[src/rtl/fifo_rr_sched.sv]
// Round-robin scheduler draining NREQ FIFOs into one registered valid/ready output stage.
// Optional build macro FIFO_SCHED_STRICT_EN gives queue 0 strict, non-disturbing priority.
module fifo_rr_sched #(
  parameter int unsigned NREQ    = 4,
  parameter int unsigned WIDTH   = 256,
  parameter int unsigned QUANTUM = 2
) (
  input  logic                     clk,
  input  logic                     rst,
  input  logic [NREQ-1:0]          q_empty,
  input  logic [NREQ*WIDTH-1:0]    q_data,
  output logic [NREQ-1:0]          q_rd,
  output logic                     out_valid,
  input  logic                     out_ready,
  output logic [WIDTH-1:0]         out_data,
  output logic [$clog2(NREQ)-1:0]  out_src
);

  localparam int unsigned IW = $clog2(NREQ);
  localparam int unsigned CW = $clog2(QUANTUM + 1);
  localparam logic [CW-1:0] QMAX = CW'(QUANTUM);

`ifdef FIFO_SCHED_STRICT_EN
  localparam bit STRICT = 1'b1;
`else
  localparam bit STRICT = 1'b0;
`endif

  typedef enum logic {IDLE, BURST} state_t;

  state_t          state, nxt_state;
  logic [IW-1:0]   cur, nxt_cur;
  logic [IW-1:0]   rr_ptr, nxt_rr;
  logic [CW-1:0]   cnt, nxt_cnt;

  logic            slot_free;
  logic            eligible_cur;
  logic [IW-1:0]   base;
  logic [IW-1:0]   cand;
  logic [IW-1:0]   sel;
  logic            found;
  logic            do_pop;
  logic [IW-1:0]   pop_idx;
  logic [WIDTH-1:0] pop_data;

  // Modular index increment; valid for non-power-of-2 NREQ.
  function automatic logic [IW-1:0] idx_add(input logic [IW-1:0] a, input int unsigned off);
    return IW'((32'(a) + off) % NREQ);
  endfunction

  // Round-robin search for the first non-empty queue starting at base.
  always_comb begin
    slot_free    = !out_valid || out_ready;
    eligible_cur = (state == BURST) && !q_empty[cur] && (cnt < QMAX);
    base         = (state == BURST) ? idx_add(cur, 1) : rr_ptr;
    found        = 1'b0;
    sel          = '0;
    cand         = '0;
    for (int unsigned off = 0; off < NREQ; off++) begin
      cand = idx_add(base, off);
      if (!found && !q_empty[cand] && !(STRICT && (cand == '0))) begin
        found = 1'b1;
        sel   = cand;
      end
    end
  end

  // Pop decision and next grant state.
  always_comb begin
    do_pop    = 1'b0;
    pop_idx   = cur;
    nxt_state = state;
    nxt_cur   = cur;
    nxt_cnt   = cnt;
    nxt_rr    = rr_ptr;
    if (!rst && slot_free) begin
      if (STRICT && !q_empty[0]) begin
        // Priority pop leaves the suspended burst untouched.
        do_pop  = 1'b1;
        pop_idx = '0;
      end else if (eligible_cur) begin
        do_pop  = 1'b1;
        pop_idx = cur;
        nxt_cnt = cnt + CW'(1);
      end else if (found) begin
        do_pop    = 1'b1;
        pop_idx   = sel;
        nxt_cur   = sel;
        nxt_cnt   = CW'(1);
        nxt_state = BURST;
        nxt_rr    = idx_add(sel, 1);
      end else begin
        nxt_state = IDLE;
        nxt_cnt   = '0;
        if (state == BURST) nxt_rr = idx_add(cur, 1);
      end
    end
  end

  // Pop strobe and head-word select.
  always_comb begin
    q_rd     = '0;
    pop_data = '0;
    if (do_pop) q_rd[pop_idx] = 1'b1;
    for (int unsigned i = 0; i < NREQ; i++) begin
      if (pop_idx == IW'(i)) pop_data = q_data[i*WIDTH +: WIDTH];
    end
  end

  always_ff @(posedge clk) begin
    if (rst) begin
      state     <= IDLE;
      cur       <= '0;
      cnt       <= '0;
      rr_ptr    <= '0;
      out_valid <= 1'b0;
      out_data  <= '0;
      out_src   <= '0;
    end else begin
      state  <= nxt_state;
      cur    <= nxt_cur;
      cnt    <= nxt_cnt;
      rr_ptr <= nxt_rr;
      if (do_pop) begin
        out_valid <= 1'b1;
        out_data  <= pop_data;
        out_src   <= pop_idx;
      end else if (slot_free) begin
        out_valid <= 1'b0;
      end
    end
  end

endmodule

[config.mk]
export PLATFORM = asap7
export DESIGN_NAME = fifo_rr_sched
export DESIGN_NICKNAME = d
export VERILOG_FILES = /design/src/rtl/fifo_rr_sched.sv
export SDC_FILE = /design/constraint.sdc
export NUM_CORES = 1
export LEC_CHECK = 0
export BUFFER_PORTS_ARGS = -buffer_cell BUFx2_ASAP7_75t_R
export CORE_UTILIZATION = 30
export CORNER = TC
export DETAILED_ROUTE_END_ITERATION = 7
export PLACE_DENSITY = 0.6
export SETUP_SLACK_MARGIN = 2.0
export SLEW_MARGIN = 20
export SYNTH_ARGS = -nofsm -noshare
export SYNTH_HDL_FRONTEND = slang
export SYNTH_SLANG_ARGS = --single-unit
[constraint.sdc]
# times in ps, capacitances in fF
create_clock -name clk -period 410 [get_ports clk]
set_input_delay 41 -clock clk [delete_from_list [all_inputs] [get_ports clk]]
set_output_delay 41 -clock clk [all_outputs]
set_load 1 [all_outputs]
Word-level counts from Yosys, hierarchy flattened

Cells that the tools add are included.

Output and inout port bits: 263
Bits in registers: 266
Bits of input ports: 1031
Word-level logic and storage cells: 81

Equal/unequal tests: 3
Muxes and demuxes: 37
Add/subtract/negate cells: 6
Reductions and logical operators: 19
Order comparisons: 8
Bitwise gates (word level): 1

Operators by type and width:

| cell                  | count |
|---|---|
| $mux W256             | 4 |
| $mux W2               | 10 |
| $lt A2 B3 Y1 const B  | 6 |
| $mux W1               | 16 |
| $bmux W1 S2           | 5 |
| $add A2 B1 Y2 const B | 4 |
| $logic_not A1 Y1      | 8 |
| $logic_and A1 B1 Y1   | 7 |
| $add A2 B2 Y2 const B | 2 |
| $eq A2 B2 Y1 const B  | 2 |
| $mux W4               | 1 |
| $demux W1 S2          | 1 |
| $eq A2 B1 Y1 const B  | 1 |
| $ge A2 B1 Y1 const B  | 1 |
| $logic_not A2 Y1      | 1 |
| $lt A2 B2 Y1 const B  | 1 |
| $reduce_and A2 Y1     | 1 |
| $reduce_bool A2 Y1    | 1 |
| $logic_or A1 B1 Y1    | 1 |
| $not A1 Y1            | 1 |

Depth between registers and ports, before layout

Gate-level depths: netlist (run 1).

Word-level depth: 22
Mapped depth: 13
Depth with buffers taken out: 7

Least setup slack after synthesis (run 1)

Ideal clock, no wire load.

Path type: reg2reg
Start point: register state
End point: register out_data[0]
Path buffers: 4
Setup time: 21.4 ps
Data arrival time: 369.6 ps
Data required time: 388.6 ps
Path slack: 19.0 ps
Period minus slack after synthesis: 391.0 ps
Cell stages (with the launch flop): 12
Path through: DFFHQNx1 BUFx6f NOR2x1 AO32x1 AO221x1 BUFx4f BUFx6f BUFx2 OR5x1 OA211x2 OR3x1 NAND3x1

Longest elaborated chain between the ends: 21
Elaborated cells between the ends (all ways): 44
Those cells by class: add/sub: 3; eq/ne: 3; mux: 27; reduce/logical: 11

Ends and longest elaborated chain:

| element                                   | line | RTL |
|---|---|---|
| start: declaration                        | 31   | `state_t state, nxt_state;` |
| start signal: assignment                  | 120  | `state <= nxt_state;` |
| $mux W2                                   | n/a  |  |
| $add A2 B1 Y2                             | 48   | `return IW'((32'(a) + off) % NREQ);` |
| $bmux W1 S2                               | 61   | `if (!found && !q_empty[cand] && !(STRICT && (cand == '0))) begin` |
| $mux W1 (implied by the code)             | 61   |  |
| $logic_not A1 Y1                          | 61   |  |
| $logic_and A1 B1 Y1                       | 61   |  |
| $mux W1                                   | 61   |  |
| $logic_not A1 Y1                          | 61   |  |
| (+2 left out)                             | n/a  |  |
| $logic_not A1 Y1                          | 61   |  |
| $logic_and A1 B1 Y1                       | 61   |  |
| $mux W2 / $mux W1 (equally long branches) | 61   |  |
| $mux W2                                   | 85   | `end else if (found) begin` |
| $mux W2                                   | 81   | `end else if (eligible_cur) begin` |
| $mux W2                                   | n/a  |  |
| $logic_not A2 Y1                          | 106  | `if (pop_idx == IW'(i)) pop_data = q_data[i*WIDTH +: WIDTH];` |
| $mux W256 (4 in a row)                    | 106  |  |
| end signal: assignment                    | 126  | `out_data <= pop_data;` |
| end: declaration                          | 15   | `output logic [WIDTH-1:0] out_data,` |

Several ways; a longest one is shown, not always the timed one. The select of a mux whose other input is x is not followed.
A chain may end at the register's enable or synchronous reset.

Worst setup path in the final report (run 1)

Start point: register cur[0]
End point: register out_data[18]

Longest elaborated chain between the ends: 22
Elaborated cells between the ends (all ways): 48
Those cells by class: add/sub: 4; eq/ne: 3; mux: 29; reduce/logical: 12

Ends and longest elaborated chain:

| element                                   | line | RTL |
|---|---|---|
| start: declaration                        | 32   | `logic [IW-1:0] cur, nxt_cur;` |
| start signal: assignment                  | 121  | `cur <= nxt_cur;` |
| $add A2 B1 Y2                             | 48   |  |
| $mux W2                                   | n/a  |  |
| $add A2 B1 Y2                             | 48   |  |
| $bmux W1 S2                               | 61   |  |
| $mux W1 (implied by the code)             | 61   |  |
| $logic_not A1 Y1                          | 61   |  |
| $logic_and A1 B1 Y1                       | 61   |  |
| $mux W1                                   | 61   |  |
| (+3 left out)                             | n/a  |  |
| $logic_not A1 Y1                          | 61   |  |
| $logic_and A1 B1 Y1                       | 61   |  |
| $mux W2 / $mux W1 (equally long branches) | 61   |  |
| $mux W2                                   | 85   |  |
| $mux W2                                   | 81   |  |
| $mux W2                                   | n/a  |  |
| $logic_not A2 Y1                          | 106  |  |
| $mux W256 (4 in a row)                    | 106  |  |

Several ways; a longest one is shown, not always the timed one. The select of a mux whose other input is x is not followed.

==> results of run 1 <==
[final timing paths]
| check | slack (ps) | cells past startpoint | end | from |
|---|---|---|---|---|
| setup / recovery | -85 | 11 | out_data[18]$_SDFFE_PP0P_ | cur[0]$_SDFF_PP0_ |
| hold reg to reg | 54 | 1 | out_src[0]$_SDFFE_PP0P_ | out_src[0]$_SDFFE_PP0P_ |
| hold / removal | 13 | 5 | out_data[7]$_SDFFE_PP0P_ | q_data[7] |
| setup reg to reg | -85 | 11 | out_data[18]$_SDFFE_PP0P_ | cur[0]$_SDFF_PP0_ |
[repair_timing]
action	in CTS	in global routing
endpoints found under the setup margin	260	260
hold endpoints to repair	214	0
gates cloned	42	43
resized for setup	206	161
hold buffers	453	0
pin swaps	60	308
setup buffers	39	45
[power by group]
group	switching, mW	total, mW	leakage, nW	internal (mW)
logic	1.34	2.64	572	1.29
registers	0.0864	1.08	60.5	0.991
clock network	0.368	0.904	16.4	0.536
total	1.80	4.62	649	2.82
[flip-flops by register name, summed over array words and instances, names as in the netlist]
signal / cells
out_data: 256
cnt: 2
cur: 2
out_src: 2
rr_ptr: 2
out_valid: 1
state: 1
[final cells by class]
| class | count | area, um2 | share of cell area [%] |
|---|---|---|---|
| Inverter | 781 | 34.2 | 4.68 |
| Tap cell | 396 | 11.5 | 1.58 |
| Multi-Input combinational cell | 3666 | 386 | 52.9 |
| Clock inverter | 8 | 0.948 | 0.130 |
| Clock buffer | 29 | 9.77 | 1.34 |
| Sequential cell | 266 | 77.6 | 10.6 |
| Timing Repair Buffer | 2292 | 210 | 28.8 |
[cell usage in the layout (no fill, tap or decap), drive strengths merged, types with 3 or more instances in the layout]
cell type / n
OR5: 512
NAND2: 523
AO32: 3
OA211: 515
AOI21: 3
AO21: 5
DFFHQN: 266
INV: 788
NOR3: 3
OR3: 1289
NOR2: 7
NAND3: 257
AND3: 8
OAI21: 514
AND2: 8
BUF: 2321
OA21: 5
[critical path: stages (launching register included)]
cell and delay [ps]:
DFFHQNx3 74, BUFx6f 24, XOR2x2 34, BUFx3 20
OAI21x1 12, AND3x2 26, BUFx6f 22, BUFx12f 33
OR5x1 68, OA211x2 41, OR3x1 33, NAND3x1 20
[through the flow]
stage	setup WS [ps]	utilization, %
2_1_floorplan	19.0	-
3_3_place_gp	-46.0	35.5
3_5_place_dp	-50.2	35.5
4_1_cts	-72.3	38.9
5_1_grt	-79.9	39.9
6_report	-85.2	39.9
[metal layers]
layer | routed length [um] | GRT usage [%]
M2 | 7920 | 29.9
M3 | 12100 | 28.3
M4 | 4700 | 7.41
M5 | 1870 | 5.66
M6 | 12 | 0
M7 | 0 | 0
[logic make-up (layout without fill, tap and decap cells)]
logic type | count (synthesis) | after routing | share of synthesized area [%]
DFF | 266 | 266 | 14.0
and+or+nand+nor | 2610 | 2610 | 47.4
xor gates and xnor gates | 1 | 1 | 0.0290
buffers and inverters | 1524 | 3110 | 16.3
AOI/OAI and AO/OA | 1055 | 1055 | 22.3
==> run_results.csv, run 1 <==
group,metric,value,unit
floorplanning,rows,158,
routing,drt_iter0_drc,1625,
sta,fin_skew,12.2,ps
place,io_buffers,1293,
routing,wl,26.6,mm
sta,fin_crit_sh,121,%
synthesis,synth_seq_area_share,14.0,%
clocking,clockBufferDepth,3,
synthesis,synth_most_common_cell,"OR3x1",
clocking,path_clk_slew,17,ps
clocking,numCtsBuffers,21,
place,place_area,650,um2
synthesis,syn_area,554,um2
sta,setup_viol,260,
synthesis,yosys-top-cells-area,"OR3x1, DFFHQNx1, OA211x2",
synthesis,synth_area_per_cell,0.101,um2
global_route,grt_overflow_total,0,
routing,vias,65000,
final_layout,areaGrowthSynthToFinish,32.0,%
sta,rsz0062_at_grt,"yes",
routing,drc,0,
routing,wl_per_cell,3.58,um
synthesis,synth_seq_cells,266,
sta,max_freq,2020,MHz
sta,setup_tns,-12094,ps
clocking,h-tree-depth,1,
setup_path,end_kind,"register",
clocking,clk_latency,90,ps
setup_path,critPathLaunchType,"register",
routing,via_per_inst,8.73,
clocking,clock_sinks,266,
flow_run,maxCapViolCount,0,
sta,min_period,495,ps
floorplanning,ios,1294,
floorplanning,core,0.00183,mm2
synthesis,synthCells,5456,
final_layout,layout-drive-gt1-share,40.8,%
floorplanning,die_h,45.0,um
floorplanning,die-area,0.00202,mm2
setup_path,crit_type,"reg -> reg",
global_route,grt_max_degree,103,
final_layout,layout.cells.non_filler,7438,
sta,fin_ws,-85.2,ps
power,vdd_ir_drop_max,3870,uV
global_route,grt_first_pass_wirelength,35.9,mm
power,power.density,6320,mW/mm2
sta,hold_viol,0,
synthesis,synth_ff_type,"DFFHQNx1",
floorplanning,die_width,45.0,um
final_layout,num_antenna_cells,0,
floorplanning,start_util,30.2,%
power,total_power,4.62,mW
synthesis,synth_top_area_share,20.4,%
final_layout,nets,8059,
clocking,cts_tree,"built",
synthesis,yosysUniqueCellTypes,31,
routing,ant_nets,0,
synthesis,yosysTopAreaCell,"OR3x1",
sta,drv_slew,55,
final_layout,final_area,731,um2
sta,tightest_slew,419,ps
place,hpwl,19.1,mm
setup_path,worstPathArrival,562,ps
sta,whs,12.8,ps
sta,maxSlewHeadroom,-30.9,%
synthesis,ys_warn_count,1,
run_status,violations,"max-slew violations, negative setup slack",
synthesis,synth.top_cells.by_count,"OR3x1, INVx1, BUFx2",
hold_path,min_path_type,"in -> reg",
place,finalWeightedCongestion,0.622,
setup_path,critical_path_required,476,ps
run_status,outcome,"complete, but fails checks",
global_route,track_usage,14.5,%
place,dp.cells,6785,
power,p_leak,649,nW
synthesis,async_flop_share,0,%
final_layout,fillers,8966,
global_route,grt_pass1_vias,55900,
setup_path,critPathMaxFanout,69,
synthesis,synth.net_count,6487,
clocking,cts-root-buf,"BUFx16f",
routing,firstDrtPassIters,8,
Power figures use the tool's default switching activity.
==> run 2: changes to the inputs <==
Settings changed: CTS_CLUSTER_DIAMETER set to 20, GPL_TIMING_DRIVEN set to 0.
==> run_results.csv, run 2 (synthesis gave the netlist of run 1 again) <==
group,metric,value,unit
run_status,outcome,"complete, but fails checks",
run_status,violations,"negative setup slack",
sta,hold_viol,0,
sta,setup_viol,260,
global_route,grt_pass1_vias,55500,
setup_path,end_kind,"register",
setup_path,critPathMaxFanout,8,
floorplanning,die_width,45.0,um
sta,fin_skew,16.4,ps
clocking,clock_sinks,266,
clocking,clk_latency,94,ps
place,finalWeightedCongestion,0.656,
setup_path,crit_buf_inv,8,
clocking,clockBufferDepth,3,
setup_path,reg2reg_from,"cur[0]$_SDFF_PP0_",
final_layout,layout.cells.non_filler,7526,
final_layout,nets,8148,
hold_path,hp-start,"q_data[252]",
global_route,grt_overflow_total,0,
routing,vias,63800,
floorplanning,die-area,0.00202,mm2
hold_path,min_path_type,"in -> reg",
routing,drc,0,
setup_path,crit_type,"reg -> reg",
final_layout,final_common_cell,"BUFx2",
place,place_area,659,um2
sta,fin_ws,-55.3,ps
setup_path,critical_path_required,478,ps
final_layout,multi_input_area,386,um2
global_route,track_usage,15.9,%
floorplanning,ios,1294,
final_layout,top_register,"out_data",
power,p_leak,612,nW
final_layout,fillers,9765,
clocking,h-tree-depth,1,
power,power.density,6330,mW/mm2
place,dp.cells,7144,
setup_path,crit_start,"cur[0]$_SDFF_PP0_",
sta,max_freq,2150,MHz
final_layout,seq_area,77.6,um2
floorplanning,core,0.00183,mm2
setup_path,critPathLaunchType,"register",
clocking,numCtsBuffers,21,
setup_path,cp_common_cell,"BUFx6f",
setup_path,cp_slowest_stage_delay,54,ps
final_layout,layout-drive-gt1-share,41.5,%
clocking,cts_tree,"built",
routing,wl,28.8,mm
power,vdd_ir_drop_max,5020,uV
global_route,grt_max_degree,21,
sta,tightest_slew,114,ps
final_layout,areaGrowthSynthToFinish,29.1,%
final_layout,final_area,714,um2
floorplanning,start_util,30.2,%
place,hpwl,23.2,mm
final_layout,final_cell_mix,"BUFx2, OR3x1, INVx1, NAND2x1, OA211x2",
global_route,grt_first_pass_wirelength,37.9,mm
power,total_power,4.52,mW
place,pre_cts_slack,-80.0,ps
routing,via_per_inst,8.48,
flow_run,maxCapViolCount,0,
setup_path,cp_slowest_cell,"DFFHQNx1",
setup_path,path_cells,"BUFx6f > BUFx6f > INVx3 > AO32x1 > AO221x1 > BUFx6f > BUFx6f > BUFx6f > BUFx12f > BUFx12f > OR5x1 > OA211x2 > OR3x1 > NAND3x1",
routing,wl_per_cell,3.83,um
sta,min_period,465,ps
sta,fin_crit_sh,113,%
floorplanning,rows,158,
final_layout,largest_reg_flops,256,
floorplanning,die_h,45.0,um
final_layout,num_antenna_cells,0,
clocking,cts-root-buf,"BUFx16f",
place,io_buffers,1292,
routing,ant_nets,0,
setup_path,worstPathArrival,533,ps
sta,whs,9.59,ps
setup_path,cp_top_family,"buffers and inverters",
routing,drt_iter0_drc,1869,
clocking,path_clk_slew,17,ps
sta,rsz0062_at_grt,"yes",
routing,firstDrtPassIters,7,
sta,drv_slew,0,
sta,maxSlewHeadroom,64.4,%
-- run 2: repair_timing --
item	4_1_cts	5_1_grt
endpoints found under the hold margin	112	0
pin swaps	7	215
endpoints found under the setup margin	263	260
gates cloned	0	34
setup buffers	20	38
hold buffers	259	0
gates resized for setup	129	327
-- run 2: power by group --
| part | total [mW] | internal [mW] | switching [mW] | leakage, nW |
|---|---|---|---|---|
| Clock | 0.922 | 0.562 | 0.359 | 17.4 |
| Combinational | 2.53 | 1.19 | 1.34 | 534 |
| Sequential | 1.08 | 0.991 | 0.0843 | 60.4 |
-- run 2: layout make-up --
type | count | area share (%)
clock buffer | 27 | 1.40
clock inverter | 9 | 0.216
tap | 396 | 1.62
sequential | 266 | 10.9
timing repair buffer | 1643 | 17.7
inverter | 781 | 4.79
buffer | 738 | 9.30
multi-input combinational | 3666 | 54.1
-- run 2: worst reg2reg max path: cells and delay by family (launching register included) --
| kind | cells | stage delay [ps] |
|---|---|---|
| AOI/OAI and AO/OA | 3 | 112 |
| buffers and inverters | 8 | 171 |
| DFF | 1 | 54 |
| and+or+nand+nor | 3 | 102 |
-- run 2: metrics by stage --
stage,TNS (ps),util [%]
2_1_floorplan,0,-
3_3_place_gp,-14832,36.0
3_5_place_dp,-15611,36.0
4_1_cts,-12451,37.9
5_1_grt,-13412,39.0
6_report,-10768,39.0
-- run 2: path summary, 6_finish.rpt --
path | endpoint | depth (start not counted) | slack, ps
worst max-delay path | out_data[60]$_SDFFE_PP0P_ | 14 | -55
worst min-delay path | out_data[252]$_SDFFE_PP0P_ | 5 | 10
worst max register to register | out_data[60]$_SDFFE_PP0P_ | 14 | -55
worst min register to register | out_src[1]$_SDFFE_PP0P_ | 1 | 55
-- run 2: routing by layer --
| layer | wire, um | GRT usage [%] |
|---|---|---|
| M7 | 7 | 0 |
| M6 | 104 | 0.514 |
| M5 | 2260 | 7.03 |
| M4 | 4790 | 8.98 |
| M3 | 12500 | 29.6 |
| M2 | 9150 | 32.6 |
